`config.mk`:
```
export PLATFORM = ihp-sg13g2
export DESIGN_NAME = vga_timing_gen
export DESIGN_NICKNAME = d
export VERILOG_FILES = /design/src/rtl/vga_timing_gen.sv
export SDC_FILE = /design/constraint.sdc
export NUM_CORES = 1
export LEC_CHECK = 0
export BUFFER_PORTS_ARGS = -buffer_cell sg13g2_buf_1
export CAP_MARGIN = 0
export CORE_AREA = 25 25 97 100
export DETAILED_ROUTE_END_ITERATION = 8
export DIE_AREA = 0 0 122 125
export HOLD_SLACK_MARGIN = 0.03
export PLACE_DENSITY = 0.78
export SLEW_MARGIN = 5
export SYNTH_ARGS = -nofsm -noshare
export SYNTH_HDL_FRONTEND = slang
export SYNTH_SLANG_ARGS = --single-unit
export TNS_END_PERCENT = 10
```
`constraint.sdc`:
```
create_clock -name clk -period 3.7 [get_ports clk]
set_clock_uncertainty 0.05 [all_clocks]
set_input_delay 0.555 -clock clk [delete_from_list [all_inputs] [get_ports clk]]
set_output_delay 0.555 -clock clk [all_outputs]
set_load 0.02 [all_outputs]
```
`src/rtl/vga_timing_gen.sv`:
```
// VGA raster timing: pixel strobe from a clock divider, h/v position counters,
// sync pulses, active-video flag and a once-per-frame pulse, all from flops.
module vga_timing_gen #(
  parameter int CLK_DIV  = 4,
  parameter int H_ACTIVE = 640,
  parameter int H_FP     = 16,
  parameter int H_SYNC   = 96,
  parameter int H_BP     = 48,
  parameter int V_ACTIVE = 480,
  parameter int V_FP     = 10,
  parameter int V_SYNC   = 2,
  parameter int V_BP     = 33,
  parameter bit SYNC_POL = 1'b0,
  parameter int CW       = 10
) (
  input  logic          clk,
  input  logic          rst,
  output logic          pix_en,
  output logic [CW-1:0] hcount,
  output logic [CW-1:0] vcount,
  output logic          HS,
  output logic          VS,
  output logic          video_on,
  output logic          frame_start
);

  localparam int H_TOTAL = H_ACTIVE + H_FP + H_SYNC + H_BP;
  localparam int V_TOTAL = V_ACTIVE + V_FP + V_SYNC + V_BP;
  localparam int DW      = (CLK_DIV > 1) ? $clog2(CLK_DIV) : 1;

  localparam logic [DW-1:0] DIV_LAST = DW'(CLK_DIV - 1);
  localparam logic [CW-1:0] H_LAST   = CW'(H_TOTAL - 1);
  localparam logic [CW-1:0] V_LAST   = CW'(V_TOTAL - 1);
  localparam logic [CW-1:0] H_ACT    = CW'(H_ACTIVE);
  localparam logic [CW-1:0] V_ACT    = CW'(V_ACTIVE);
  localparam logic [CW-1:0] HS_START = CW'(H_ACTIVE + H_FP);
  localparam logic [CW-1:0] HS_END   = CW'(H_ACTIVE + H_FP + H_SYNC);
  localparam logic [CW-1:0] VS_START = CW'(V_ACTIVE + V_FP);
  localparam logic [CW-1:0] VS_END   = CW'(V_ACTIVE + V_FP + V_SYNC);

  logic [DW-1:0] div_q, div_d;
  logic          pix_en_q, pix_en_d;
  logic [CW-1:0] hcount_q, hcount_d;
  logic [CW-1:0] vcount_q, vcount_d;
  logic          hs_q, hs_d;
  logic          vs_q, vs_d;
  logic          video_on_q, video_on_d;
  logic          frame_start_q, frame_start_d;

  always_comb begin
    div_d    = (div_q == DIV_LAST) ? '0 : div_q + DW'(1);
    pix_en_d = (div_q == DIV_LAST);
    hcount_d = hcount_q;
    vcount_d = vcount_q;
    if (pix_en_q) begin
      if (hcount_q == H_LAST) begin
        hcount_d = '0;
        vcount_d = (vcount_q == V_LAST) ? '0 : vcount_q + CW'(1);
      end else begin
        hcount_d = hcount_q + CW'(1);
      end
    end
    // Decode from the next position so the flags land with the counters.
    hs_d          = (hcount_d >= HS_START && hcount_d < HS_END) ? SYNC_POL : ~SYNC_POL;
    vs_d          = (vcount_d >= VS_START && vcount_d < VS_END) ? SYNC_POL : ~SYNC_POL;
    video_on_d    = (hcount_d < H_ACT) && (vcount_d < V_ACT);
    frame_start_d = pix_en_q && (hcount_d == '0) && (vcount_d == '0);
  end

  always_ff @(posedge clk) begin
    if (rst) begin
      div_q         <= '0;
      pix_en_q      <= 1'b0;
      hcount_q      <= H_LAST;
      vcount_q      <= V_LAST;
      hs_q          <= ~SYNC_POL;
      vs_q          <= ~SYNC_POL;
      video_on_q    <= 1'b0;
      frame_start_q <= 1'b0;
    end else begin
      div_q         <= div_d;
      pix_en_q      <= pix_en_d;
      hcount_q      <= hcount_d;
      vcount_q      <= vcount_d;
      hs_q          <= hs_d;
      vs_q          <= vs_d;
      video_on_q    <= video_on_d;
      frame_start_q <= frame_start_d;
    end
  end

  assign pix_en      = pix_en_q;
  assign hcount      = hcount_q;
  assign vcount      = vcount_q;
  assign HS          = hs_q;
  assign VS          = vs_q;
  assign video_on    = video_on_q;
  assign frame_start = frame_start_q;

endmodule

```
==> results of run 1 <==
stage by stage:
step	hold slack, ns	total power [mW]	setup slack (ns)
after detailed placement	0.2253	0.4340	2.029
final	0.2372	0.5411	1.943
after CTS	0.2390	0.5453	1.989
after global routing	0.2555	0.5624	1.779
after global placement	0.2160	0.4325	2.172
after floorplan	0.2056	0.4251	2.303
state kept, by name (all words and copies together), names as in the netlist:
register,count
div_q,2
hcount,10
pix_en,1
video_on,1
frame_start,1
HS,1
VS,1
vcount,10
metal layers:
layer	GRT usage [%]	routed length, microns
Metal2	12.73	2701
Metal3	7.545	2265
Metal4	0.5747	355
Metal5	0	22
cells in the mapped netlist, types with 3 or more instances:
cell type	count
dfrbpq_1	27
nor2_1	18
nand2_1	14
a21oi_1	13
o21ai_1	10
nor3_1	8
inv_1	6
nand3_1	6
xnor2_1	6
nand4_1	5
a21o_1	4
and2_1	4
and3_1	4
nand2b_1	4
nor4_1	4
xor2_1	4
a221oi_1	3
and4_1	3
or2_1	3
how the worst min path moves through the flow:
stage / startpoint / to / slack, ns / cells past startpoint
after CTS: div_q[0] / div_q[0] / 0.24 / 1
after global routing: div_q[1] / pix_en / 0.26 / 1
after floorplan: div_q[0] / div_q[0] / 0.21 / 1
final: div_q[0] / div_q[0] / 0.24 / 1
after global placement: div_q[0] / div_q[0] / 0.22 / 1
after detailed placement: div_q[0] / div_q[0] / 0.23 / 1
logic make-up after synthesis:
kind of cell / after synthesis
AOI/OAI and AO/OA: 31
other: 1
xor gates and xnor gates: 10
and+or+nand+nor: 85
DFF: 27
buffers and inverters: 13
muxes: 1
worst max-delay path, cell delays in order, from the launching register on:
cell and delay, ns:
dfrbpq_1 0.26, nor2_2 0.13, nand4_1 0.39, nor3_1 0.30, a221oi_1 0.19, nor3_2 0.12, inv_2 0.04, or3_1 0.14
power by group through the flow:
stage          Clock (mW)  Combinational [mW]  Sequential, mW
5_1_grt             0.128              0.0441           0.391
4_1_cts             0.116              0.0390           0.390
6_report            0.111              0.0397           0.390
2_1_floorplan           0              0.0280           0.397
3_5_place_dp            0              0.0387           0.395
3_3_place_gp            0              0.0377           0.395
layout make-up:
cell class              instances  share of cell area (%)
clock buffers                   5                   2.309
inverters                       7                   1.270
multi-input cells             127                   40.76
flip-flops and latches         27                   42.09
clock inverters                 1                  0.1732
tie cells                      27                   6.236
repair buffers                 31                   7.159
==> flow_results.xml, run 1 <==
<?xml version="1.0" encoding="UTF-8"?>
<metrics>
  <group name="status">
    <metric name="result_of_the_run" unit="">finished clean</metric>
  </group>
  <group name="timing">
    <metric name="post-route-period-util" unit="%">47.48</metric>
    <metric name="fin_tns_setup" unit="ns">0</metric>
    <metric name="hold_viol" unit="">0</metric>
    <metric name="drv_fanout" unit="">0</metric>
    <metric name="max_freq" unit="MHz">569.3</metric>
    <metric name="rsz_0062_raised_after_global_routing" unit="">no</metric>
    <metric name="drv_slew" unit="">0</metric>
    <metric name="timing.slew.headroom" unit="%">83.71</metric>
    <metric name="min_period" unit="ns">1.757</metric>
    <metric name="tightest_slew" unit="ns">0.4084</metric>
    <metric name="setup_violators_final" unit="">0</metric>
  </group>
  <group name="global_route">
    <metric name="grt_first_pass_wirelength" unit="microns">8445</metric>
    <metric name="maximum_number_of_pins_on_one_net_before_global_route_repair" unit="">9</metric>
    <metric name="grt_pass1_vias" unit="">1370</metric>
    <metric name="global_route.usage.total" unit="%">5.071</metric>
    <metric name="number_of_antenna_violations_at_the_first_check_in_global_routing" unit="">0</metric>
    <metric name="grt_remaining_overflow" unit="">0</metric>
  </group>
  <group name="die">
    <metric name="core" unit="sq um">5137</metric>
    <metric name="die_y" unit="microns">125</metric>
    <metric name="nWellTaps" unit="">0</metric>
    <metric name="chipWidth" unit="microns">122</metric>
    <metric name="initial_core_utilization" unit="%">53.37</metric>
    <metric name="io-pin-count" unit="">27</metric>
    <metric name="num_rows" unit="">19</metric>
    <metric name="die_area" unit="sq um">15250</metric>
  </group>
  <group name="clock_tree">
    <metric name="ctsHtreeMaxLevel" unit="">2</metric>
    <metric name="cts_buffers" unit="">5</metric>
    <metric name="ctsResizeCount" unit="">0</metric>
    <metric name="cts_hold_buf" unit="">0</metric>
    <metric name="cts.root.buffer_cell" unit="">buf_4</metric>
    <metric name="clock_tree_from_tritoncts" unit="">done</metric>
    <metric name="numClockSinks" unit="">27</metric>
    <metric name="clock_pin_slew_on_the_worst_setup_and_hold_paths" unit="ns">0.05</metric>
    <metric name="insertion_delay" unit="ns">0.20</metric>
    <metric name="post_cts.repair.setup_buffers" unit="">0</metric>
    <metric name="ctsLongestPathBuffers" unit="">2</metric>
  </group>
  <group name="final_layout">
    <metric name="mostFrequentLayoutCell" unit="">buf_1</metric>
    <metric name="nets" unit="">228</metric>
    <metric name="final_cell_count_no_fill" unit="">225</metric>
    <metric name="finalInstanceArea" unit="sq um">3143</metric>
    <metric name="n_fill_cell" unit="">277</metric>
    <metric name="layout-drive-gt1-share" unit="%">5.333</metric>
    <metric name="multi_input_comb_area" unit="sq um">1281</metric>
    <metric name="fin_util" unit="%">61.18</metric>
    <metric name="area.sequential" unit="sq um">1323</metric>
    <metric name="num_antenna_cells" unit="">0</metric>
    <metric name="syn_to_final_growth" unit="%">14.63</metric>
    <metric name="most_frequent_cells_in_the_layout" unit="">31 x buf_1, 27 x dfrbpq_1, 27 x tiehi</metric>
  </group>
  <group name="placed_design">
    <metric name="placed_cell_area" unit="sq um">3065</metric>
    <metric name="global_placer_s_final_weighted_congestion" unit="">0.4987</metric>
    <metric name="dp_cells" unit="">219</metric>
    <metric name="numPortBuffers" unit="">26</metric>
    <metric name="place.detailed.hpwl" unit="microns">4131</metric>
  </group>
  <group name="route">
    <metric name="dr.pass1.iters" unit="">4</metric>
    <metric name="drt_wl_total" unit="microns">5344</metric>
    <metric name="drtIter0Drc" unit="">115</metric>
    <metric name="route.detailed.vias_per_inst" unit="">6.151</metric>
    <metric name="postRouteAntennaNets" unit="">0</metric>
    <metric name="average_detailed_routed_wire_length_per_instance" unit="microns">23.75</metric>
    <metric name="remaining_drc_errors" unit="">0</metric>
    <metric name="vias" unit="">1384</metric>
  </group>
  <group name="hold_path">
    <metric name="worst_hold_path_type" unit="">reg2reg</metric>
  </group>
  <group name="setup_path">
    <metric name="reg2reg_setup_slack" unit="ns">1.94</metric>
    <metric name="crit_path_start" unit="">hcount[7]</metric>
    <metric name="worst_ep_required_time" unit="ns">3.73</metric>
    <metric name="endpoint_kind" unit="">register</metric>
    <metric name="cp-endpoint" unit="">VS</metric>
    <metric name="r2r-end" unit="">VS</metric>
    <metric name="timing_worst_setup_path_type" unit="">reg2reg</metric>
    <metric name="sort_of_element_at_the_start_of_the_critical_path" unit="">register</metric>
    <metric name="worst-path-max-fanout" unit="">8</metric>
    <metric name="cp_data_arrival_time" unit="ns">1.79</metric>
    <metric name="rr_startpoint" unit="">hcount[7]</metric>
    <metric name="worst_r2r_path_depth" unit="">7</metric>
  </group>
  <group name="synthesis">
    <metric name="synth_cell_types" unit="">33</metric>
    <metric name="post_synth_instance_area" unit="sq um">2742</metric>
    <metric name="synth-compound-area-share" unit="%">11.45</metric>
    <metric name="synthesis.area_per_instance" unit="sq um">16.32</metric>
    <metric name="ys_warn_count" unit="">1</metric>
    <metric name="main_combinational_cell_family_by_area_after_synthesis" unit="">simple AND/OR/NAND/NOR gates</metric>
    <metric name="netlist.top_cell.by_area" unit="">dfrbpq_1</metric>
    <metric name="top_post_synthesis_cells_by_area" unit="">dfrbpq_1 48%, nor2_1 4.8%, a21oi_1 4.3%, nand2_1 3.7%, o21ai_1 3.3%</metric>
    <metric name="synth_xor_xnor_area_share" unit="%">5.295</metric>
    <metric name="netlist_instances" unit="">168</metric>
    <metric name="synth.top_cell.area_share" unit="%">48.25</metric>
    <metric name="synth_sequential_area_ratio" unit="%">48.25</metric>
    <metric name="synth-seq-cells" unit="">27</metric>
    <metric name="synthMuxAreaShare" unit="%">0.7280</metric>
    <metric name="synth-simple-area-share" unit="%">29.25</metric>
    <metric name="synth_flop_cell" unit="">dfrbpq_1</metric>
  </group>
  <group name="pwr">
    <metric name="power.switching" unit="mW">0.09207</metric>
    <metric name="cellInternalPower" unit="mW">0.4489</metric>
    <metric name="worst_ir_drop_vdd" unit="mV">1.159</metric>
    <metric name="power-per-cell-area" unit="nW/um^2">172.2</metric>
    <metric name="seq_power_share" unit="%">72.1</metric>
    <metric name="clk_pwr_share" unit="%">20.5</metric>
    <metric name="comb_power_share" unit="%">7.3</metric>
    <metric name="power.share.switching" unit="%">17.02</metric>
    <metric name="cellLeakagePower" unit="nW">135.6</metric>
  </group>
  <group name="run">
    <metric name="drv.max_cap_violation_count" unit="">0</metric>
  </group>
</metrics>
Power figures use the tool's default switching activity.
==> run 2: changes to the inputs <==
- CORE_AREA: 25 25 97 100 -> 25 25 100 103
- DIE_AREA: 0 0 122 125 -> 0 0 125 128
- PLACE_DENSITY: 0.78 -> 0.75
- clock period: 3.7 -> 1.6 ns (I/O delays scaled with it)
==> run 2 against run 1 <==
Effect of this change: final cell count is 3.1% higher; combinational power grew 130%; critical path depth shrank 1; critical endpoint is now video_on; highest routed layer is now Metal4.
==> flow_results.xml, run 2 (same netlist as run 1, synthesis figures left out) <==
<?xml version="1.0" encoding="UTF-8"?>
<metrics>
  <group name="status">
    <metric name="result_of_the_run" unit="">finished clean</metric>
  </group>
  <group name="placed_design">
    <metric name="numPortBuffers" unit="">26</metric>
    <metric name="place.detailed.hpwl" unit="microns">4082</metric>
    <metric name="global_placer_s_final_weighted_congestion" unit="">0.5028</metric>
    <metric name="placed_cell_area" unit="sq um">3108</metric>
  </group>
  <group name="pwr">
    <metric name="cellLeakagePower" unit="nW">158.7</metric>
    <metric name="power-per-cell-area" unit="nW/um^2">390.1</metric>
    <metric name="worst_ir_drop_vdd" unit="mV">2.874</metric>
  </group>
  <group name="global_route">
    <metric name="global_route.usage.total" unit="%">4.613</metric>
    <metric name="grt_remaining_overflow" unit="">0</metric>
    <metric name="number_of_antenna_violations_at_the_first_check_in_global_routing" unit="">0</metric>
    <metric name="maximum_number_of_pins_on_one_net_before_global_route_repair" unit="">9</metric>
    <metric name="grt_first_pass_wirelength" unit="microns">8143</metric>
    <metric name="grt_pass1_vias" unit="">1326</metric>
  </group>
  <group name="die">
    <metric name="core" unit="sq um">5625</metric>
    <metric name="die_y" unit="microns">128</metric>
    <metric name="io-pin-count" unit="">27</metric>
    <metric name="die_area" unit="sq um">16000</metric>
    <metric name="num_rows" unit="">20</metric>
    <metric name="chipWidth" unit="microns">125</metric>
    <metric name="initial_core_utilization" unit="%">48.74</metric>
    <metric name="nWellTaps" unit="">0</metric>
  </group>
  <group name="clock_tree">
    <metric name="ctsHtreeMaxLevel" unit="">2</metric>
    <metric name="cts_buffers" unit="">5</metric>
    <metric name="cts_hold_buf" unit="">0</metric>
    <metric name="clock_tree_from_tritoncts" unit="">done</metric>
    <metric name="insertion_delay" unit="ns">0.19</metric>
    <metric name="clock_pin_slew_on_the_worst_setup_and_hold_paths" unit="ns">0.05</metric>
    <metric name="ctsLongestPathBuffers" unit="">2</metric>
    <metric name="ctsResizeCount" unit="">0</metric>
    <metric name="numClockSinks" unit="">27</metric>
    <metric name="cts.root.buffer_cell" unit="">buf_4</metric>
  </group>
  <group name="run">
    <metric name="drv.max_cap_violation_count" unit="">0</metric>
  </group>
  <group name="timing">
    <metric name="rsz_0062_raised_after_global_routing" unit="">no</metric>
    <metric name="min_period" unit="ns">1.418</metric>
    <metric name="max_freq" unit="MHz">705.4</metric>
    <metric name="timing.slew.headroom" unit="%">88.38</metric>
    <metric name="hold_viol" unit="">0</metric>
    <metric name="drv_slew" unit="">0</metric>
    <metric name="setup_violators_final" unit="">0</metric>
    <metric name="tightest_slew" unit="ns">0.2914</metric>
    <metric name="fin_tns_setup" unit="ns">0</metric>
    <metric name="drv_fanout" unit="">0</metric>
    <metric name="post-route-period-util" unit="%">88.60</metric>
  </group>
  <group name="setup_path">
    <metric name="cp_data_arrival_time" unit="ns">1.44</metric>
    <metric name="worst_ep_required_time" unit="ns">1.63</metric>
    <metric name="sort_of_element_at_the_start_of_the_critical_path" unit="">register</metric>
    <metric name="endpoint_kind" unit="">register</metric>
    <metric name="timing_worst_setup_path_type" unit="">reg2reg</metric>
    <metric name="worst-path-max-fanout" unit="">8</metric>
    <metric name="reg2reg_setup_slack" unit="ns">0.18</metric>
  </group>
  <group name="hold_path">
    <metric name="worst_hold_path_type" unit="">in2reg</metric>
  </group>
  <group name="route">
    <metric name="drtIter0Drc" unit="">79</metric>
    <metric name="postRouteAntennaNets" unit="">0</metric>
    <metric name="remaining_drc_errors" unit="">0</metric>
    <metric name="dr.pass1.iters" unit="">4</metric>
    <metric name="vias" unit="">1330</metric>
    <metric name="average_detailed_routed_wire_length_per_instance" unit="microns">22.13</metric>
    <metric name="drt_wl_total" unit="microns">5134</metric>
    <metric name="route.detailed.vias_per_inst" unit="">5.733</metric>
  </group>
  <group name="final_layout">
    <metric name="most_frequent_cells_in_the_layout" unit="">37 x buf_1, 27 x dfrbpq_1, 27 x tiehi</metric>
    <metric name="num_antenna_cells" unit="">0</metric>
    <metric name="n_fill_cell" unit="">337</metric>
    <metric name="syn_to_final_growth" unit="%">16.74</metric>
    <metric name="layout-drive-gt1-share" unit="%">5.603</metric>
    <metric name="area.sequential" unit="sq um">1323</metric>
    <metric name="finalInstanceArea" unit="sq um">3201</metric>
    <metric name="mostFrequentLayoutCell" unit="">buf_1</metric>
    <metric name="multi_input_comb_area" unit="sq um">1281</metric>
    <metric name="nets" unit="">235</metric>
  </group>
</metrics>
==> run 2: cell types whose count changed in the layout (fill, tap and decap cells not counted), sizes merged <==
cell / change
buf: +7
==> run 2: power breakdown <==
| group | switching [mW] | total (mW) | internal (mW) |
|---|---|---|---|
| Clock | 0.136 | 0.253 | 0.117 |
| Combinational | 0.0595 | 0.0923 | 0.0328 |
| Sequential | 0.0127 | 0.903 | 0.890 |
==> run 2: area by class of cell <==
| type | instances | area share (%) |
|---|---|---|
| clock buffers | 5 | 2.268 |
| clock inverters | 1 | 0.1701 |
| inverters | 7 | 1.247 |
| multi-input cells | 127 | 40.02 |
| flip-flops and latches | 27 | 41.33 |
| tie cells | 27 | 6.122 |
| repair buffers | 38 | 8.844 |
==> run 2: per-layer routing <==
metal | global-route usage [%] | part of all wire (%) | wire length, microns | vias to the layer above
Metal5 | 0 | 0 | 0 | -
Metal2 | 11.95 | 54 | 2772 | 591
Metal3 | 7.068 | 43 | 2197 | 24
Metal1 | - | - | - | 715
Metal4 | 0.08937 | 3.2 | 164 | 0
==> run 2: worst paths after layout <==
check,depth (start not counted),end,from
min reg2reg,1,div_q[0],div_q[0]
max reg2reg,6,video_on,hcount[1]
min,3,vcount[9],rst
max,6,video_on,hcount[1]
==> run 2: worst max-delay path: stages (launching register included) <==
cell and delay [ns]:
dfrbpq_1 0.23, and4_1 0.22, nand2_2 0.14, nor4_1 0.21, xnor2_1 0.20, nand2b_1 0.12
and3_1 0.12
==> run 2: what timing repair did <==
action,CTS,global route
setup buffers,0,1
hold endpoints to repair,0,0
endpoints found under the setup margin,0,2
==> run 2: stage by stage <==
step | cells | utilization, % | hold WS, ns | setup slack, ns | power, mW
final | 232 | 56.90 | 0.2440 | 0.1824 | 1.248
after floorplan | 194 | - | 0.2056 | 0.2026 | 0.9830
after global placement | 225 | 55.26 | 0.2182 | 0.1632 | 1.003
after global routing | 232 | 56.90 | 0.2324 | 0.008472 | 1.297
after detailed placement | 225 | 55.26 | 0.2304 | 0.1335 | 1.004
after CTS | 231 | 56.65 | 0.2386 | 0.1154 | 1.257
==> run 3: changes to the inputs <==
- clock period: 1.6 -> 1.2 ns (I/O delays scaled with it)
==> run 3 against run 2 <==
Effect of this change: global-route usage up 0.40 points; largest power group unchanged; hold slack worse by 0.075 ns; largest cell class is now multi-input gates; the run now ends with setup timing unresolved; combinational power up 91%.
==> flow_results.xml, run 3 (same netlist as run 1, synthesis figures left out) <==
<?xml version="1.0" encoding="UTF-8"?>
<metrics>
  <group name="status">
    <metric name="result_of_the_run" unit="">complete, but fails checks</metric>
    <metric name="violations" unit="">setup timing</metric>
  </group>
  <group name="clock_tree">
    <metric name="clock_pin_slew_on_the_worst_setup_and_hold_paths" unit="ns">0.05</metric>
    <metric name="clock_tree_from_tritoncts" unit="">done</metric>
    <metric name="insertion_delay" unit="ns">0.20</metric>
    <metric name="cts_hold_buf" unit="">0</metric>
    <metric name="ctsLongestPathBuffers" unit="">2</metric>
    <metric name="cts.root.buffer_cell" unit="">buf_4</metric>
    <metric name="cts_buffers" unit="">5</metric>
    <metric name="ctsHtreeMaxLevel" unit="">2</metric>
    <metric name="numClockSinks" unit="">27</metric>
  </group>
  <group name="pwr">
    <metric name="power.share.switching" unit="%">17.43</metric>
    <metric name="cellInternalPower" unit="mW">1.426</metric>
    <metric name="power.switching" unit="mW">0.3010</metric>
    <metric name="clk_pwr_share" unit="%">20.5</metric>
    <metric name="power-per-cell-area" unit="nW/um^2">462.5</metric>
    <metric name="worst_ir_drop_vdd" unit="mV">5.138</metric>
    <metric name="totalPowerFinal" unit="mW">1.727</metric>
    <metric name="cellLeakagePower" unit="nW">131.2</metric>
    <metric name="seq_power_share" unit="%">69.3</metric>
    <metric name="comb_power_share" unit="%">10.2</metric>
  </group>
  <group name="placed_design">
    <metric name="placed_cell_area" unit="sq um">3527</metric>
    <metric name="global_placer_s_final_weighted_congestion" unit="">0.5015</metric>
    <metric name="numPortBuffers" unit="">26</metric>
    <metric name="place.detailed.hpwl" unit="microns">4596</metric>
  </group>
  <group name="die">
    <metric name="die_area" unit="sq um">16000</metric>
    <metric name="initial_core_utilization" unit="%">48.74</metric>
    <metric name="chipWidth" unit="microns">125</metric>
    <metric name="num_rows" unit="">20</metric>
    <metric name="nWellTaps" unit="">0</metric>
    <metric name="core" unit="sq um">5625</metric>
    <metric name="die_y" unit="microns">128</metric>
    <metric name="io-pin-count" unit="">27</metric>
  </group>
  <group name="timing">
    <metric name="setup_violators_final" unit="">7</metric>
    <metric name="tightest_slew" unit="ns">0.2129</metric>
    <metric name="post-route-period-util" unit="%">108.5</metric>
    <metric name="min_period" unit="ns">1.302</metric>
    <metric name="hold_viol" unit="">0</metric>
    <metric name="drv_slew" unit="">0</metric>
    <metric name="drv_fanout" unit="">0</metric>
    <metric name="max_freq" unit="MHz">768.2</metric>
    <metric name="postLayoutSetupSlackWorst" unit="ns">-0.1018</metric>
    <metric name="timing.slew.headroom" unit="%">91.51</metric>
    <metric name="rsz_0062_raised_after_global_routing" unit="">yes</metric>
  </group>
  <group name="hold_path">
    <metric name="worst_hold_path_type" unit="">in2reg</metric>
  </group>
  <group name="route">
    <metric name="vias" unit="">1537</metric>
    <metric name="remaining_drc_errors" unit="">0</metric>
    <metric name="postRouteAntennaNets" unit="">0</metric>
    <metric name="drt_wl_total" unit="microns">5776</metric>
    <metric name="route.detailed.vias_per_inst" unit="">5.300</metric>
    <metric name="wl_metal3" unit="microns">2422</metric>
    <metric name="wirelength_metal2" unit="microns">3161</metric>
    <metric name="dr.pass1.iters" unit="">4</metric>
    <metric name="average_detailed_routed_wire_length_per_instance" unit="microns">19.92</metric>
    <metric name="total_metal4_wirelength_after_detailed_routing" unit="microns">192</metric>
    <metric name="drtIter0Drc" unit="">89</metric>
  </group>
  <group name="final_layout">
    <metric name="num_antenna_cells" unit="">0</metric>
    <metric name="multi_input_comb_area" unit="sq um">1361</metric>
    <metric name="layout-drive-gt1-share" unit="%">15.52</metric>
    <metric name="area.sequential" unit="sq um">1334</metric>
    <metric name="nets" unit="">292</metric>
    <metric name="syn_to_final_growth" unit="%">36.20</metric>
    <metric name="n_fill_cell" unit="">311</metric>
    <metric name="mostFrequentLayoutCell" unit="">buf_1</metric>
    <metric name="most_frequent_cells_in_the_layout" unit="">83 x buf_1, 27 x tiehi, 21 x dfrbpq_1</metric>
    <metric name="finalInstanceArea" unit="sq um">3734</metric>
  </group>
  <group name="setup_path">
    <metric name="max_stage_delay_cell_worst_path" unit="">or4_1</metric>
    <metric name="timing_worst_setup_path_type" unit="">reg2reg</metric>
    <metric name="cp_data_arrival_time" unit="ns">1.33</metric>
    <metric name="worstPathCellList" unit="">nand4_1 &gt; buf_4 &gt; or2_1 &gt; o21ai_1 &gt; nand3_1 &gt; or4_1 &gt; nor3_2</metric>
    <metric name="worst_ep_required_time" unit="ns">1.23</metric>
    <metric name="timing.critical_path.slowest_cell_delay" unit="ns">0.24</metric>
    <metric name="sort_of_element_at_the_start_of_the_critical_path" unit="">register</metric>
    <metric name="critical_path_buf_inv_count" unit="">1</metric>
    <metric name="path_delay_family" unit="">simple AND/OR/NAND/NOR gates</metric>
    <metric name="endpoint_kind" unit="">register</metric>
    <metric name="worst-path-max-fanout" unit="">4</metric>
  </group>
  <group name="global_route">
    <metric name="number_of_antenna_violations_at_the_first_check_in_global_routing" unit="">0</metric>
    <metric name="grt_pass1_vias" unit="">1491</metric>
    <metric name="maximum_number_of_pins_on_one_net_before_global_route_repair" unit="">9</metric>
    <metric name="grt_remaining_overflow" unit="">0</metric>
    <metric name="global_route.usage.total" unit="%">5.008</metric>
    <metric name="grt_first_pass_wirelength" unit="microns">8870</metric>
  </group>
  <group name="run">
    <metric name="drv.max_cap_violation_count" unit="">0</metric>
  </group>
</metrics>
run 3: final timing paths:
path,from,to,slack (ns),cells after the start
setup / recovery,hcount[1],frame_start,-0.10,7
hold / removal,rst,div_q[0],0.17,2
setup reg to reg,hcount[1],frame_start,-0.10,7
hold reg to reg,div_q[0],div_q[0],0.23,1
run 3: power groups by stage:
stage                     registers (mW)  logic [mW]  clock network, mW
after floorplan                     1.23      0.0878                  0
after global placement              1.21       0.159                  0
after detailed placement            1.21       0.161                  0
after CTS                           1.20       0.163              0.368
after global routing                1.20       0.193              0.397
final                               1.20       0.176              0.354
run 3: cell type report:
type                       instances  share of cell area (%)
clock buffer                       6                   2.138
sequential                        27                   35.71
clock inverter                     1                  0.1458
tie                               27                   5.248
inverter                           7                   1.069
multi-input combinational        127                   36.44
timing repair buffer              95                   19.24
run 3: repair_timing:
item                       in CTS  in global routing
gates resized for setup         7                 14
setup buffers                   1                  5
pin swaps                       6                 20
setup endpoints to repair       9                 16
cloned                          0                  0
run 3: layer usage:
metal   track usage, %  part of all wire, %
Metal2           12.81                   55
Metal3           7.689                   42
Metal4          0.2383                  3.3
Metal5               0                    0
run 3: per-stage QoR:
stage	utilization (%)	cells	hold WS, ns	setup slack, ns	TNS, ns
finish	66.39	290	0.1689	-0.1018	-0.3730
global route	66.39	290	0.1795	-0.1684	-1.211
CTS	64.74	285	0.1850	-0.09299	-0.4151
detailed placement	62.71	277	0.2242	-0.09063	-0.5290
global placement	62.71	277	0.2195	-0.08265	-0.3764
floorplan	-	194	0.2056	-0.1385	-0.5003
